### src/rtl/muldiv_sequencer_pkg.sv
// Shared ALU selection codes and small decode helpers for the RV32M sequencer.
// Only the codes this block decodes are mirrored here.
package muldiv_sequencer_pkg;

  localparam logic [4:0] ALU_ADD    = 5'd0;
  localparam logic [4:0] ALU_MUL    = 5'd16;
  localparam logic [4:0] ALU_MULH   = 5'd17;
  localparam logic [4:0] ALU_MULHSU = 5'd18;
  localparam logic [4:0] ALU_MULHU  = 5'd19;
  localparam logic [4:0] ALU_DIV    = 5'd20;
  localparam logic [4:0] ALU_DIVU   = 5'd21;
  localparam logic [4:0] ALU_REM    = 5'd22;
  localparam logic [4:0] ALU_REMU   = 5'd23;

  function automatic logic is_m_op(input logic [4:0] sel);
    return sel inside {ALU_MUL, ALU_MULH, ALU_MULHSU, ALU_MULHU,
                       ALU_DIV, ALU_DIVU, ALU_REM, ALU_REMU};
  endfunction

  function automatic logic is_mul_op(input logic [4:0] sel);
    return sel inside {ALU_MUL, ALU_MULH, ALU_MULHSU, ALU_MULHU};
  endfunction

  function automatic logic is_signed_div(input logic [4:0] sel);
    return sel inside {ALU_DIV, ALU_REM};
  endfunction

  function automatic logic is_rem(input logic [4:0] sel);
    return sel inside {ALU_REM, ALU_REMU};
  endfunction

endpackage

### src/rtl/muldiv_sequencer_div_step.sv
// One restoring-division step: shift {rem,quo} left, compare against the
// divisor, subtract and set the quotient LSB when the divisor fits.
module muldiv_sequencer_div_step #(
  parameter int XLEN = 32
) (
  input  logic [XLEN-1:0] rem,
  input  logic [XLEN-1:0] quo,
  input  logic [XLEN-1:0] divisor,
  output logic [XLEN-1:0] rem_next,
  output logic [XLEN-1:0] quo_next
);

  logic [XLEN:0] rem_sh;
  logic [XLEN:0] diff;
  logic          fits;

  // rem < divisor before the shift, so diff always fits in XLEN+1 signed bits
  // and its top bit is a clean borrow flag.
  always_comb begin
    rem_sh   = {rem, quo[XLEN-1]};
    diff     = rem_sh - {1'b0, divisor};
    fits     = ~diff[XLEN];
    rem_next = fits ? diff[XLEN-1:0] : rem_sh[XLEN-1:0];
    quo_next = {quo[XLEN-2:0], fits};
  end

endmodule

### src/rtl/muldiv_sequencer.sv
// Multi-cycle RV32M controller: registered 33x33 multiply or 32-step restoring
// divide, stalling the pipeline while busy and strobing done with the result.
module muldiv_sequencer
  import muldiv_sequencer_pkg::*;
#(
  parameter int XLEN = 32
) (
  input  logic            clk,
  input  logic            rst_n,
  input  logic            start,
  input  logic [4:0]      alu_sel,
  input  logic [XLEN-1:0] op_a,
  input  logic [XLEN-1:0] op_b,
  input  logic            kill,
  output logic            stall,
  output logic            done,
  output logic [XLEN-1:0] result
);

  localparam int CW = $clog2(XLEN);

  typedef enum logic [2:0] {S_IDLE, S_MUL, S_DIV, S_FIX, S_DONE} state_t;

  state_t            state_q, state_d;
  logic [XLEN-1:0]   a_q, b_q, quo_q, rem_q, dvs_q, result_q;
  logic [4:0]        sel_q;
  logic [CW-1:0]     count_q;

  logic              accept, div_zero, div_ovf;
  logic [XLEN-1:0]   rem_nx, quo_nx, quo_fix, rem_fix;
  logic signed [XLEN:0]     mul_a, mul_b;
  logic signed [2*XLEN-1:0] prod;

  function automatic logic [XLEN-1:0] mag(input logic [XLEN-1:0] v);
    return v[XLEN-1] ? -v : v;
  endfunction

  assign accept   = (state_q == S_IDLE) && start && is_m_op(alu_sel) && !kill;
  assign div_zero = (op_b == '0);
  assign div_ovf  = is_signed_div(alu_sel) && (op_a == {1'b1, {(XLEN-1){1'b0}}})
                    && (op_b == '1);

  always_comb begin
    state_d = state_q;
    case (state_q)
      S_IDLE:
        if (accept) begin
          if (is_mul_op(alu_sel))       state_d = S_MUL;
          else if (div_zero || div_ovf) state_d = S_DONE;
          else                          state_d = S_DIV;
        end
      S_MUL:  state_d = kill ? S_IDLE : S_DONE;
      S_DIV:
        if (kill)                             state_d = S_IDLE;
        else if (count_q == CW'(XLEN - 1))    state_d = S_FIX;
      S_FIX:  state_d = kill ? S_IDLE : S_DONE;
      S_DONE: state_d = S_IDLE;
      default: state_d = S_IDLE;
    endcase
  end

  always_ff @(posedge clk or negedge rst_n) begin
    if (!rst_n) state_q <= S_IDLE;
    else        state_q <= state_d;
  end

  // Only the low 2*XLEN bits of the 66-bit signed product are ever selected,
  // and those are identical to a 2*XLEN-bit wrap-around product.
  always_comb begin
    mul_a = {(sel_q != ALU_MULHU) & a_q[XLEN-1], a_q};
    mul_b = {((sel_q == ALU_MUL) || (sel_q == ALU_MULH)) & b_q[XLEN-1], b_q};
    prod  = (2*XLEN)'(mul_a) * (2*XLEN)'(mul_b);
  end

  muldiv_sequencer_div_step #(.XLEN(XLEN)) u_div_step (
    .rem      (rem_q),
    .quo      (quo_q),
    .divisor  (dvs_q),
    .rem_next (rem_nx),
    .quo_next (quo_nx)
  );

  always_comb begin
    quo_fix = (is_signed_div(sel_q) && (a_q[XLEN-1] ^ b_q[XLEN-1])) ? -quo_q : quo_q;
    rem_fix = (is_signed_div(sel_q) && a_q[XLEN-1]) ? -rem_q : rem_q;
  end

  always_ff @(posedge clk or negedge rst_n) begin
    if (!rst_n) begin
      a_q      <= '0;
      b_q      <= '0;
      sel_q    <= '0;
      quo_q    <= '0;
      rem_q    <= '0;
      dvs_q    <= '0;
      count_q  <= '0;
      result_q <= '0;
    end else begin
      case (state_q)
        S_IDLE:
          if (accept) begin
            a_q     <= op_a;
            b_q     <= op_b;
            sel_q   <= alu_sel;
            count_q <= '0;
            rem_q   <= '0;
            quo_q   <= is_signed_div(alu_sel) ? mag(op_a) : op_a;
            dvs_q   <= is_signed_div(alu_sel) ? mag(op_b) : op_b;
            if (!is_mul_op(alu_sel)) begin
              if (div_zero)     result_q <= is_rem(alu_sel) ? op_a : '1;
              else if (div_ovf) result_q <= is_rem(alu_sel) ? '0 : op_a;
            end
          end
        S_MUL:
          if (!kill)
            result_q <= (sel_q == ALU_MUL) ? prod[XLEN-1:0] : prod[2*XLEN-1:XLEN];
        S_DIV:
          if (!kill) begin
            rem_q   <= rem_nx;
            quo_q   <= quo_nx;
            count_q <= count_q + 1'b1;
          end
        S_FIX:
          if (!kill) result_q <= is_rem(sel_q) ? rem_fix : quo_fix;
        default: ;
      endcase
    end
  end

  // Gated by rst_n so an asserted reset drops the stall even with start high.
  assign stall  = rst_n && (accept || (state_q inside {S_MUL, S_DIV, S_FIX}));
  assign done   = (state_q == S_DONE);
  assign result = result_q;

endmodule

### config.mk
export PLATFORM = ihp-sg13g2
export DESIGN_NAME = muldiv_sequencer
export DESIGN_NICKNAME = d
export VERILOG_FILES = /design/src/rtl/muldiv_sequencer_pkg.sv /design/src/rtl/muldiv_sequencer_div_step.sv /design/src/rtl/muldiv_sequencer.sv
export SDC_FILE = /design/constraint.sdc
export NUM_CORES = 2
export LEC_CHECK = 0
export BUFFER_PORTS_ARGS = -buffer_cell sg13g2_buf_1
export CAP_MARGIN = 20
export CORE_ASPECT_RATIO = 1.4
export CORE_UTILIZATION = 40
export DETAILED_ROUTE_END_ITERATION = 16
export HOLD_SLACK_MARGIN = 0.12
export SYNTH_ARGS = -nofsm -noshare
export SYNTH_HDL_FRONTEND = slang
export SYNTH_HIERARCHICAL = 1
export SYNTH_SLANG_ARGS = --single-unit
export TNS_END_PERCENT = 20
### constraint.sdc
create_clock -name clk -period 7.11 [get_ports clk]
set_clock_uncertainty 0.2 [all_clocks]
set_input_delay 0.3555 -clock clk [delete_from_list [all_inputs] [get_ports clk]]
set_output_delay 0.3555 -clock clk [all_outputs]
set_load 0.01 [all_outputs]
==> reports/metrics.cfg <==
[yosys]
synth.distinct_cells = 38
synth_cells = 11700
ys_seq_area_share_pct = 7.85
synthTopCellsByArea = xnor2_1 (21%), nand2_1 (11%), o21ai_1 (8.5%), dfrbpq_1 (7.8%), xor2_1 (6.7%)
synth_area_per_cell_um2 = 10.9
syn_area_um2 = 127000
yosysWarnings = 4
ys_ff_latch = 204
synth_top_cell_area_share_pct = 20.6
synth_top_area_cell = xnor2_1
syn_nets = 11700

[sta]
setup-violations-final = 0
period_needed_ns = 6.75
hold_viol = 0
max-slew-margin-rel_pct = 73.1
worst_pin_slew_ns = 0.675
drv_fanout = 0
finalMaxSlewViolations = 0
holdWs_ns = 0.120
clock.fmax_mhz = 148
period_share_pct = 94.9

[worst_setup_path]
worstRegToRegCells = 44
cpPeakStageDelay_ns = 0.29
cp_common_cell = o21ai_1
cp_max_fo = 8
r2r-end = result[30]$_DFFE_PN0P_
rr_startpoint = a_q[18]$_DFFE_PN0P_
required_ns = 7.05
worstSetupPathType = flip-flop to flip-flop
critPathSlowestCell = dfrbpq_1
crit_buf_inv = 5
crit_family = compound AO/OA/AOI/OAI gates
worstPathArrival_ns = 6.69
end_kind = flip-flop
cp-start-kind = flip-flop
reg2reg_slack_ns = 0.36

[cells_and_area]
layout_common_cells = nand2_1 (1882), xnor2_1 (1811), buf_1 (1239), o21ai_1 (1199), nor2_1 (787)
final_common_cell = nand2_1
multi_input_area_um2 = 101000
regArea_um2 = 10100
fillerInstances = 21200
nNetsFinal = 11900
drive_above_1_share_pct = 4.62
synthToLayoutAreaGrowth_pct = 0.732

[routing]
num_vias = 78900
drc = 0
dr.first_iter.drc_count = 7441
dr.pass1.iters = 5
antenna_left = 0
wl_mm = 335
wl_per_cell_um = 28.2
avgViaCountPerCell = 6.65

[clock_network]
cts_tree = done
cts_buffers = 31
clockBufferDepth = 3
cts.sinks = 204
cts.clk_slew.worst_paths_ns = 0.03
insertion_delay_ns = 0.28
cts_htree_levels = 2
clock_tree.root_cell = buf_16

[die]
n_tap_cell = 0
coreArea_um2 = 317000
fp.dieH_um = 703
rows = 176
dieArea_um2 = 360000
die_w_um = 512
initial_utilization_pct = 40.2
ios = 107

[worst_hold_path]
min-delay-path-class = flip-flop to flip-flop
hold_start = count_q[1]$_DFFE_PN0P_
min_to = count_q[2]$_DFFE_PN0P_
hold_depth = 2

[placement]
place.gp.congestion = 0.562
place_hpwl_mm = 285
io_buffers = 106

[job]
maxCapViolCount = 0

[global_routing]
grt_antenna_before_repair = 5
first_global_vias = 66300
grt_max_degree = 9
grt_pass1_wl_mm = 481
grt_usage_pct = 11.4
grt-ovfl-total = 0

[status]
status = complete, no violations

==> area by class of cell <==
| cell class | instances | share of cell area, % |
|---|---|---|
| Multi-Input combinational cell | 9659 | 78.7 |
| Sequential cell | 204 | 7.84 |
| Clock inverter | 1 | 0.00849 |
| Clock buffer | 33 | 1.17 |
| Timing Repair Buffer | 1654 | 10.9 |
| Inverter | 300 | 1.28 |
| Antenna cell | 2 | 0.00849 |
==> flip-flops by register name (all words and copies together) (netlist names) <==
name / flops
a_q: 32
sel_q: 5
rem_q: 32
count_q: 5
quo_q: 32
b_q: 32
state_q: 3
result: 32
dvs_q: 31
==> cell usage after synthesis, drive strengths merged <==
| master | instances |
|---|---|
| or4 | 14 |
| mux2 | 100 |
| a221oi | 129 |
| nand3b | 51 |
| nand4 | 264 |
| or3 | 68 |
| nor2 | 795 |
| nor2b | 163 |
| inv | 300 |
| nor4 | 48 |
| nand3 | 196 |
| a21o | 253 |
| a21oi | 745 |
| and2 | 285 |
| nor3 | 174 |
| xor2 | 591 |
| xnor2 | 1811 |
| and4 | 32 |
| a22oi | 311 |
| and3 | 84 |
| nand2b | 213 |
| or2 | 238 |
| dfrbpq | 204 |
| o21ai | 1199 |
| nand2 | 1895 |
| buf | 1492 |
==> cells by family after synthesis <==
| family | share of synthesized area (%) |
|---|---|
| compound gates | 20.5 |
| xor+xnor | 27.4 |
| buf+inv | 13.1 |
| flops | 7.85 |
| mux | 1.43 |
| simple gates | 29.7 |
==> worst reg2reg max path, delay by kind of cell, from the launching register on <==
family	cells	stage delay, ns
xor+xnor	6	1.20
compound gates	26	3.48
simple gates	7	0.74
buf+inv	5	0.71
flops	1	0.29
==> through the flow <==
stage	setup WS, ns	util [%]	setup TNS [ns]	instance area, um^2	instances
after floorplan	1.45	-	0	127000	11700
after global placement	0.0353	38.5	0	122000	11400
after detailed placement	0.0248	38.5	0	122000	11400
after CTS	0.00136	39.2	0	124000	11400
after global routing	-0.0813	40.5	-0.161	128000	11900
final	0.361	40.5	0	128000	11900
==> worst max path at each step <==
stage	to	startpoint	cells past startpoint
2_1_floorplan	result[28]$_DFFE_PN0P_	a_q[5]$_DFFE_PN0P_	51
3_3_place_gp	result[30]$_DFFE_PN0P_	b_q[0]$_DFFE_PN0P_	44
3_5_place_dp	result[28]$_DFFE_PN0P_	b_q[0]$_DFFE_PN0P_	43
4_1_cts	result[30]$_DFFE_PN0P_	b_q[0]$_DFFE_PN0P_	44
5_1_grt	result[31]$_DFFE_PN0P_	b_q[10]$_DFFE_PN0P_	51
6_report	result[30]$_DFFE_PN0P_	a_q[18]$_DFFE_PN0P_	44
==> layer usage <==
metal   track usage, %  vias up  wire length, um
Metal1               -    38600                -
Metal2            32.1    36000           174000
Metal3            13.8     4208           114000
Metal4            1.51       65            46200
Metal5          0.0356        -             1030
==> what timing repair did <==
item	in CTS	in global routing
resized for setup	0	260
pin swaps	2	357
endpoints found under the hold margin	40	0
setup buffers	0	402
hold buffers	41	0
setup endpoints to repair	1	12
Power is not shown: default switching activity piles up to over one toggle a cycle in this logic, so the estimate is an artifact.
